### config.mk
export PLATFORM = ihp-sg13g2
export DESIGN_NAME = coin_change_dispenser
export DESIGN_NICKNAME = d
export VERILOG_FILES = /design/src/rtl/coin_change_dispenser.sv
export SDC_FILE = /design/constraint.sdc
export NUM_CORES = 1
export LEC_CHECK = 0
export ABC_CLOCK_PERIOD_IN_PS = 1400
export CORE_UTILIZATION = 45
export CTS_CLUSTER_SIZE = 8
export DETAILED_ROUTE_END_ITERATION = 16
export DONT_BUFFER_PORTS = 1
export HOLD_SLACK_MARGIN = 0.06
export PLACE_DENSITY = 0.59
export RECOVER_POWER = 50
export SETUP_SLACK_MARGIN = 0.15
export SLEW_MARGIN = 20
export SYNTH_ARGS = -nofsm -noshare
export SYNTH_HDL_FRONTEND = slang
export SYNTH_SLANG_ARGS = --single-unit
### constraint.sdc
create_clock -name clock -period 1.4 [get_ports clock]
set_input_delay 0 -clock clock [delete_from_list [all_inputs] [get_ports clock]]
set_output_delay 0 -clock clock [all_outputs]
set_load 0.01 [all_outputs]
### src/rtl/coin_change_dispenser.sv
// coin_change_dispenser
//   Pays out a refund one coin at a time, largest coin first (1 rupee, 50p, 25p),
//   using the same coin code as the coin collector. Each coin is presented on
//   coin/coin_valid and held until the eject mechanism acknowledges it. After
//   every ack the mechanism gets COIN_GAP idle cycles to settle before the next
//   coin is presented.
//
// Handshake: coin/coin_valid form a valid/ack pair. While coin_valid is high,
//   coin is stable. A coin is consumed on a rising clock edge where coin_valid
//   and coin_ack are both high. coin_ack while coin_valid is low has no effect.
//   start is a one-cycle request, honoured only while busy is low.
//
// Ports
//   clock      in   rising-edge clock
//   reset      in   asynchronous, active-high reset
//   start      in   refund request (sampled only in IDLE)
//   amount     in   refund in paise, sampled with start
//   coin_ack   in   mechanism has ejected the presented coin
//   coin       out  00=25p, 01=50p, 10=1 rupee, 11=no coin
//   coin_valid out  coin holds a real coin awaiting coin_ack
//   busy       out  a refund is in progress
//   done       out  one-cycle pulse when the refund is fully paid out
//   error      out  one-cycle pulse when a request is rejected
//   remaining  out  paise still to dispense
//   fsm_state  out  current state, for debug and checkers
module coin_change_dispenser #(
  parameter int               AMT_W    = 8,
  parameter logic [AMT_W-1:0] MAX_AMT  = AMT_W'(175),
  parameter int               COIN_GAP = 2
) (
  input  logic             clock,
  input  logic             reset,
  input  logic             start,
  input  logic [AMT_W-1:0] amount,
  input  logic             coin_ack,
  output logic [1:0]       coin,
  output logic             coin_valid,
  output logic             busy,
  output logic             done,
  output logic             error,
  output logic [AMT_W-1:0] remaining,
  output logic [1:0]       fsm_state
);

  localparam logic [1:0] S_IDLE    = 2'd0;
  localparam logic [1:0] S_PRESENT = 2'd1;
  localparam logic [1:0] S_GAP     = 2'd2;

  localparam logic [1:0] COIN_25   = 2'b00;
  localparam logic [1:0] COIN_50   = 2'b01;
  localparam logic [1:0] COIN_100  = 2'b10;
  localparam logic [1:0] COIN_NONE = 2'b11;

  localparam logic [AMT_W-1:0] VAL_25  = AMT_W'(25);
  localparam logic [AMT_W-1:0] VAL_50  = AMT_W'(50);
  localparam logic [AMT_W-1:0] VAL_100 = AMT_W'(100);

  localparam int GAP_W = (COIN_GAP > 1) ? $clog2(COIN_GAP + 1) : 1;

  logic [1:0]       state;
  logic [GAP_W-1:0] gap_cnt;
  logic [AMT_W-1:0] rem_next;
  logic             bad_amount;

  function automatic logic [1:0] greedy(input logic [AMT_W-1:0] x);
    if (x >= VAL_100)     greedy = COIN_100;
    else if (x >= VAL_50) greedy = COIN_50;
    else                  greedy = COIN_25;
  endfunction

  function automatic logic [AMT_W-1:0] coin_value(input logic [1:0] c);
    case (c)
      COIN_100: coin_value = VAL_100;
      COIN_50:  coin_value = VAL_50;
      COIN_25:  coin_value = VAL_25;
      default:  coin_value = '0;
    endcase
  endfunction

  // Greedy on a 25p multiple never overshoots, so this cannot underflow.
  assign rem_next   = remaining - coin_value(coin);
  assign bad_amount = ((amount % VAL_25) != '0) || (amount > MAX_AMT);
  assign fsm_state  = state;

  always_ff @(posedge clock or posedge reset) begin
    if (reset) begin
      state      <= S_IDLE;
      gap_cnt    <= '0;
      coin       <= COIN_NONE;
      coin_valid <= 1'b0;
      busy       <= 1'b0;
      done       <= 1'b0;
      error      <= 1'b0;
      remaining  <= '0;
    end else begin
      done  <= 1'b0;
      error <= 1'b0;
      case (state)
        S_IDLE: begin
          if (start) begin
            if (bad_amount) begin
              error <= 1'b1;
            end else if (amount == '0) begin
              done <= 1'b1;
            end else begin
              remaining  <= amount;
              coin       <= greedy(amount);
              coin_valid <= 1'b1;
              busy       <= 1'b1;
              state      <= S_PRESENT;
            end
          end
        end
        S_PRESENT: begin
          if (coin_ack) begin
            remaining  <= rem_next;
            coin       <= COIN_NONE;
            coin_valid <= 1'b0;
            if (rem_next == '0) begin
              done  <= 1'b1;
              busy  <= 1'b0;
              state <= S_IDLE;
            end else begin
              gap_cnt <= GAP_W'(COIN_GAP);
              state   <= S_GAP;
            end
          end
        end
        S_GAP: begin
          // A count of 0 or 1 both mean "present on this edge", so even a zero
          // gap spends one cycle here with no coin shown.
          if (gap_cnt <= GAP_W'(1)) begin
            coin       <= greedy(remaining);
            coin_valid <= 1'b1;
            state      <= S_PRESENT;
          end else begin
            gap_cnt <= gap_cnt - GAP_W'(1);
          end
        end
        default: begin
          state      <= S_IDLE;
          coin       <= COIN_NONE;
          coin_valid <= 1'b0;
          busy       <= 1'b0;
        end
      endcase
    end
  end

endmodule
==> results.yml, run 1 <==
clock_network:
  clk_pin_slew_ns: 0.04
  root_buffer: "buf_4"
  clockBufferDepth: 2
  cts_made_buffers: 5
  htreeDepth: 2
  clk_latency_ns: 0.18
  cts_tree: "done"
  cts.sinks: 17
run_status:
  outcome: "finished, final reports clean"
floorplan:
  tap_cells: 0
  start_util_pct: 46.5
  pin_count: 28
  rows: 22
  dieArea_um2: 14500
  core_um2: 7030
  die_h_um: 120
  die_x_um: 120
synth:
  synthTopCellsByArea: "dfrbpq_1, o21ai_1, nand3_1"
  yosys.area.top_type: "dfrbpq_1"
  avgSynthCellArea_um2: 12.7
  synth.distinct_cells: 36
  syn-cell-area_um2: 3270
  yosysSeqAreaShare_pct: 25.5
  synth_seq_cells: 17
  ys_warn_count: 1
  synthFlopType: "dfrbpq_1"
  syn-num-nets: 270
  synth_cells: 258
  synth_top_cell_area_share_pct: 25.5
place:
  io_buffer_count: 0
  hpwl_um: 5870
  place_ws_ns: 0.0460
  gp_congestion: 0.493
timing:
  setup_ws_ns: 0.0346
  rsz0062_at_grt: "true"
  setup_viol_count_final: 0
  skew_ns: 0.00301
  period_share_pct: 97.5
  fanout_violations: 0
  worst_slew_pin_slew_ns: 0.236
  tns_ns: 0
  timing.fmax_mhz: 732
  slew_headroom_pct: 90.6
  finalHoldViolCount: 0
  layout_min_cycle_time_ns: 1.37
  slew_violations: 0
worst_setup_path:
  r2r_cells: 8
  r2r_end: "done"
  required_ns: 1.46
  worstPathArrival_ns: 1.42
  cp-start-kind: "register"
  max_stage_delay_ns: 0.22
  cp-end-kind: "register"
  worst_path_max_delay_cell: "nor4_2"
  crit_type: "register to register"
  path_common_cell: "nor4_2"
  r2r-start: "remaining[2]"
  timing.reg2reg.setup_slack_ns: 0.03
  path_cells: "or2_1 > nor4_2 > nor4_1 > nor4_2 > xnor2_1 > buf_1 > nand3_1 > a21oi_1"
  critical_path.max_fanout: 4
cells_and_area:
  area.growth.synth_to_final_pct: 16.2
  final_cell_mix: "buf_1, o21ai_1, nand3_1"
  fin_nets: 318
  antennaDiodeCount: 0
  n_fill_cell: 430
  layout_commonest_cell: "buf_1"
  layout.area.seq_um2: 840
  drive_gt1_share_pct: 11.7
  multi_input_area_um2: 2100
min_path:
  min_path_type: "input port to async pin"
global_routing:
  antenna_found_initial: 0
  grt.total_usage_pct: 7.25
  gr-total-overflow: 0
  grt_max_degree: 12
  grt_pass1_vias: 2052
  grt_pass1_wl_um: 12100
routing:
  vias: 2038
  ant_nets: 0
  dr.pass1.iters: 4
  drc_errors: 0
  wirelength_um: 7580
  vias_per_cell: 6.64
  metal3WireLength_um: 3470
  drt_iter0_markers: 104
  metal4WireLength_um: 219
  wl_metal2_um: 3890
  wl_per_cell_um: 24.7
run:
  maxCapViolations: 0
pwr:
  powerDensity_nw_per_um2: 854
  peakVddDrop_v: 0.00780
  p_leak_nw: 219
[worst max path at each step]
stage          cells after the start         end    startpoint
3_3_place_gp                       8        done  remaining[2]
6_report                           8        done  remaining[2]
3_5_place_dp                       9        done       coin[0]
2_1_floorplan                      9  gap_cnt[0]  remaining[1]
4_1_cts                            8        done  remaining[2]
5_1_grt                            8        done  remaining[2]
[registers in the layout, indices dropped and copies added, names as in the netlist]
register	count
done	1
fsm_state	1
gap_cnt	2
coin_valid	1
coin	2
error	1
busy	1
remaining	8
[metrics by stage]
| step | hold slack, ns | instance area, um^2 | total power [W] | utilization, % | instances |
|---|---|---|---|---|---|
| CTS | 0.0625 | 3610 | 0.00303 | 51.4 | 298 |
| global route | 0.0692 | 3800 | 0.00347 | 54.0 | 307 |
| global placement | 0.0969 | 3320 | 0.00266 | 47.3 | 279 |
| detailed placement | 0.0895 | 3320 | 0.00266 | 47.3 | 279 |
| floorplan | 0.0824 | 3270 | 0.00231 | - | 258 |
| finish | 0.0692 | 3800 | 0.00324 | 54.0 | 307 |
[cells in the mapped netlist, drive strengths merged (4+ instances only)]
cell type  count
and4           6
nor3          13
nor2          18
or2            8
dfrbpq        17
buf           20
nand2         18
a21o           8
nor2b          9
inv           17
xor2           4
nor4           8
nand4          9
nand2b         6
a21oi         15
nand3         21
o21ai         24
a221oi         9
and2           8
[cell type report]
| cell class | instances | area share, % |
|---|---|---|
| Multi-Input combinational cell | 204 | 55.4 |
| Timing Repair Buffer | 61 | 17.6 |
| Clock buffer | 5 | 1.91 |
| Inverter | 17 | 2.49 |
| Sequential cell | 17 | 22.1 |
| Clock inverter | 3 | 0.430 |
[worst max-delay path, delay by kind of cell (launching register included)]
kind	cells	cell delay, ns
AO/OA/AOI/OAI	1	0.07
XOR/XNOR	1	0.15
buffers and inverters	1	0.11
flip-flops	1	0.18
AND/OR/NAND/NOR	5	0.74
[logic make-up after synthesis]
group	Yosys count	synth area share (%)
buffers and inverters	37	11.0
AND/OR/NAND/NOR	135	39.7
multiplexers	3	1.72
flip-flops	17	25.5
AO/OA/AOI/OAI	59	19.0
XOR/XNOR	7	3.11
[routing by layer]
layer,share of wire [%],global-route usage (%)
Metal2,51,17.8
Metal3,46,11.9
Metal4,2.9,0
Metal5,0,0
[report_power, final]
group          switching [W]  internal, W
Sequential          0.000146     0.000913
Clock               0.000120     0.000138
Combinational        0.00101     0.000914
[repair_timing]
action	in CTS	in global routing
pin swaps	5	13
setup endpoints to repair	6	14
cloned	0	0
hold buffers	8	0
setup buffers	3	9
gates resized for setup	9	17
hold endpoints to repair	13	0
Power figures use the tool's default switching activity.
==> run 2: changes to the inputs <==
ABC_CLOCK_PERIOD_IN_PS = 1500   (was 1400)
CORE_ASPECT_RATIO = 0.6   (was default)
PLACE_DENSITY = 0.57   (was 0.59)
clock period = 1.5 ns   (was 1.4 ns; I/O delays follow)
==> results.yml, run 2 (same netlist as run 1, synthesis figures left out) <==
pwr:
  p_leak_nw: 223
  powerDensity_nw_per_um2: 800
  internal_power_w: 0.00177
  peakVddDrop_v: 0.00693
  switching_share_pct: 40.9
  pwr-share-seq_pct: 33.9
  p_clk_share_pct: 8.3
  combPwrFrac_pct: 57.8
  switchingPower_w: 0.00122
routing:
  ant_nets: 0
  vias_per_cell: 6.79
  drc_errors: 0
  metal4WireLength_um: 292
  vias: 2052
  wl_metal2_um: 3640
  metal3WireLength_um: 4090
  wirelength_um: 8050
  dr.pass1.iters: 4
  wl_per_cell_um: 26.6
  drt_iter0_markers: 169
global_routing:
  grt_max_degree: 12
  grt_pass1_vias: 2103
  antenna_found_initial: 0
  grt_pass1_wl_um: 13000
  grt.total_usage_pct: 7.52
  gr-total-overflow: 0
cells_and_area:
  final_cell_mix: "buf_1, o21ai_1, nand3_1"
  fin_util_pct: 53.1
  fin_nets: 313
  antennaDiodeCount: 0
  layout_commonest_cell: "buf_1"
  largest_reg_flops: 8
  n_fill_cell: 425
  area.growth.synth_to_final_pct: 14.3
  largestRegisters: "remaining: 8 flops, coin: 2 flops, gap_cnt: 2 flops"
  drive_gt1_share_pct: 12.3
  multi_input_area_um2: 2120
  layout.area.seq_um2: 844
  largest-register: "remaining"
  fin_cells: 302
timing:
  tns_ns: 0
  fanout_violations: 0
  finalHoldViolCount: 0
  slew_headroom_pct: 89.4
  skew_ns: 0.00729
  layout_min_cycle_time_ns: 1.46
  worst_slew_pin_slew_ns: 0.265
  period_share_pct: 97.7
  setup_viol_count_final: 0
  slew_violations: 0
  holdWs_ns: 0.0928
  timing.fmax_mhz: 683
  setup_ws_ns: 0.0351
  rsz0062_at_grt: "true"
worst_setup_path:
  worstPathArrival_ns: 1.52
  required_ns: 1.56
  crit_type: "register to register"
  path_common_cell: "nor4_2"
  max_stage_delay_ns: 0.25
  worst_path_max_delay_cell: "nor4_2"
  critical_path.max_fanout: 5
  path_cells: "or2_1 > nor4_2 > nor4_2 > nor4_2 > xnor2_1 > a21o_2 > o21ai_1"
  cp-start-kind: "register"
  crit_family: "simple AND/OR/NAND/NOR gates"
  cp-end-kind: "register"
  cp.buffers_inverters: 0
run_status:
  outcome: "finished, final reports clean"
place:
  gp_congestion: 0.466
  place_ws_ns: 0.0546
  io_buffer_count: 0
  hpwl_um: 6150
  place_inst: 275
floorplan:
  die_x_um: 145
  dieArea_um2: 14600
  start_util_pct: 46.5
  tap_cells: 0
  pin_count: 28
  rows: 17
  core_um2: 7030
  die_h_um: 101
clock_network:
  cts_made_buffers: 5
  clockBufferDepth: 2
  cts_tree: "done"
  htreeDepth: 2
  clk_latency_ns: 0.19
  root_buffer: "buf_4"
  cts.sinks: 17
  clk_pin_slew_ns: 0.04
min_path:
  min_path_type: "input port to register"
run:
  maxCapViolations: 0
run 2: cell count changes in the layout (fill, tap and decap cells not counted), moves of 2 or more:
| cell | previous run | this run |
|---|---|---|
| dlygate4sd3_1 | 8 | 10 |
| buf_1 | 38 | 33 |
| buf_4 | 8 | 6 |
| dfrbpq_2 | 4 | 6 |
| dfrbpq_1 | 13 | 11 |
| buf_8 | 5 | 2 |
| buf_2 | 6 | 9 |
run 2: timing repair:
item / CTS / global route
endpoints found under the setup margin: 6 / 9
hold buffers: 10 / 0
setup buffers: 4 / 5
hold endpoints to repair: 15 / 0
resized for setup: 8 / 19
pin swaps: 4 / 8
run 2: final timing paths:
path                                    from            to  slack, ns  cells past startpoint
worst max-delay path            remaining[2]  fsm_state[1]       0.04                      7
worst min-delay path               amount[0]          done       0.09                      4
worst max register to register  remaining[2]  fsm_state[1]       0.04                      7
worst min register to register          busy          busy       0.36                      2
max in group asynchronous              reset  remaining[0]       0.84                      3
min in group asynchronous              reset       coin[1]       0.36                      2
run 2: power groups by stage:
stage	clock, W	sequential, W	combinational (W)
finish	0.000248	0.00101	0.00173
detailed placement	0	0.000999	0.00147
CTS	0.000252	0.000992	0.00158
global placement	0	0.000993	0.00149
floorplan	0	0.000951	0.00120
global route	0.000273	0.00103	0.00190
run 2: cell type report:
cell class                 count  share of cell area [%]
sequential                    17                    22.6
clock inverter                 3                   0.437
inverter                      17                    2.53
clock buffer                   5                    1.94
multi-input combinational    204                    56.7
timing repair buffer          56                    15.8
run 2: routing by layer:
layer	vias up	share of wire (%)	track usage [%]
Metal1	1026	-	-
Metal2	959	45	16.5
Metal3	65	51	13.8
Metal4	2	3.6	0
Metal5	-	0.31	0
run 2: worst reg2reg max path, stage delays in order (launching register included):
cell and delay (ns):
dfrbpq_2 0.20, or2_1 0.15, nor4_2 0.20, nor4_2 0.11
nor4_2 0.25, xnor2_1 0.16, a21o_2 0.17, o21ai_1 0.10
run 2: through the flow:
step                      power [W]  area [um^2]
final                       0.00299         3730
after CTS                   0.00283         3590
after floorplan             0.00216         3270
after global placement      0.00248         3280
after detailed placement    0.00247         3280
after global routing        0.00321         3730
==> run 3: changes to the inputs <==
ABC_CLOCK_PERIOD_IN_PS = 1600   (was 1500)
clock period = 1.6 ns   (was 1.5 ns; I/O delays follow)
==> results.yml, run 3 (same netlist as run 1, synthesis figures left out) <==
timing:
  period_share_pct: 89.8
  slew_headroom_pct: 91.1
  fanout_violations: 0
  timing.fmax_mhz: 696
  skew_ns: 0.00510
  layout_min_cycle_time_ns: 1.44
  rsz0062_at_grt: "true"
  slew_violations: 0
  holdWs_ns: 0.0820
  worst_slew_pin_slew_ns: 0.222
  finalHoldViolCount: 0
  setup_viol_count_final: 0
  tns_ns: 0
clock_network:
  clk_pin_slew_ns: 0.04
  clockBufferDepth: 2
  cts_made_buffers: 5
  cts_tree: "done"
  cts.sinks: 17
  root_buffer: "buf_4"
  clk_latency_ns: 0.19
  htreeDepth: 2
routing:
  vias: 1981
  vias_per_cell: 6.67
  dr.pass1.iters: 4
  ant_nets: 0
  drc_errors: 0
  wirelength_um: 7890
  wl_per_cell_um: 26.6
  drt_iter0_markers: 187
floorplan:
  core_um2: 7030
  pin_count: 28
  rows: 17
  die_x_um: 145
  die_h_um: 101
  tap_cells: 0
  start_util_pct: 46.5
  dieArea_um2: 14600
worst_setup_path:
  cp-startpoint: "remaining[2]"
  crit_end: "remaining[7]"
  worstPathArrival_ns: 1.50
  timing.reg2reg.setup_slack_ns: 0.16
  crit_type: "register to register"
  cp-end-kind: "register"
  required_ns: 1.66
  cp-start-kind: "register"
  critical_path.max_fanout: 4
  r2r-start: "remaining[2]"
  r2r_cells: 10
  r2r_end: "remaining[7]"
global_routing:
  grt_max_degree: 12
  grt.total_usage_pct: 7.57
  gr-total-overflow: 0
  grt_pass1_wl_um: 13000
  antenna_found_initial: 0
  grt_pass1_vias: 2043
cells_and_area:
  drive_gt1_share_pct: 11.1
  fin_util_pct: 51.7
  fin_nets: 308
  largestRegisters: "remaining: 8 flops, coin: 2 flops, gap_cnt: 2 flops"
  largest-register: "remaining"
  antennaDiodeCount: 0
  final_cell_mix: "buf_1, o21ai_1, nand3_1"
  largest_reg_flops: 8
  area.growth.synth_to_final_pct: 11.3
  layout_commonest_cell: "buf_1"
place:
  gp_congestion: 0.466
  hpwl_um: 5850
  io_buffer_count: 0
pwr:
  p_leak_nw: 226
  powerDensity_nw_per_um2: 749
  peakVddDrop_v: 0.0159
run:
  maxCapViolations: 0
min_path:
  min_path_type: "input port to register"
run_status:
  outcome: "finished, final reports clean"
==> run 3: critical path, stage by stage, from the launching register on <==
cell      delay [ns]
dfrbpq_1        0.18
or2_2           0.17
nor4_2          0.10
buf_2           0.14
nor4_2          0.05
nor4_2          0.24
buf_1           0.13
buf_2           0.08
or2_2           0.08
o21ai_1         0.05
nand3b_1        0.11
==> run 3: report_power, final <==
part / internal (W) / switching, W
registers: 0.000793 / 0.000127
logic: 0.000675 / 0.000904
clock network: 0.000120 / 0.000106
==> run 3: area by class of cell <==
cell class | instances | area [um^2]
multi-input combinational | 204 | 2130
timing repair buffer | 51 | 483
clock inverter | 3 | 16.3
sequential | 17 | 835
fill | 431 | 3390
clock buffer | 5 | 72.6
inverter | 17 | 98.0
==> run 3: what timing repair did <==
item	CTS	global route
hold endpoints to repair	13	0
setup endpoints to repair	4	6
gates resized for setup	7	14
hold buffers	9	0
pin swaps	7	8
setup buffers	7	2
==> run 3: worst min-delay path by stage <==
| stage | start | end | cells past startpoint |
|---|---|---|---|
| after global placement | start | error | 1 |
| after global routing | amount[0] | done | 4 |
| final | amount[0] | done | 4 |
| after floorplan | coin_ack | coin_valid | 1 |
| after CTS | amount[0] | done | 4 |
| after detailed placement | coin_ack | coin_valid | 1 |
==> run 3: metal layers <==
| metal | up-vias | routed length [um] | track usage [%] |
|---|---|---|---|
| Metal4 | 0 | 206 | 0.0314 |
| Metal1 | 1012 | - | - |
| Metal5 | - | 0 | 0 |
| Metal2 | 922 | 3780 | 18.1 |
| Metal3 | 47 | 3900 | 12.8 |
==> run 3: through the flow <==
step	setup slack, ns	cells	total power [W]	cell area [um^2]
finish	0.164	297	0.00273	3640
detailed placement	0.126	271	0.00229	3250
global placement	0.111	271	0.00231	3250
floorplan	0.235	258	0.00202	3270
CTS	0.160	295	0.00263	3580
global route	0.0713	297	0.00295	3640
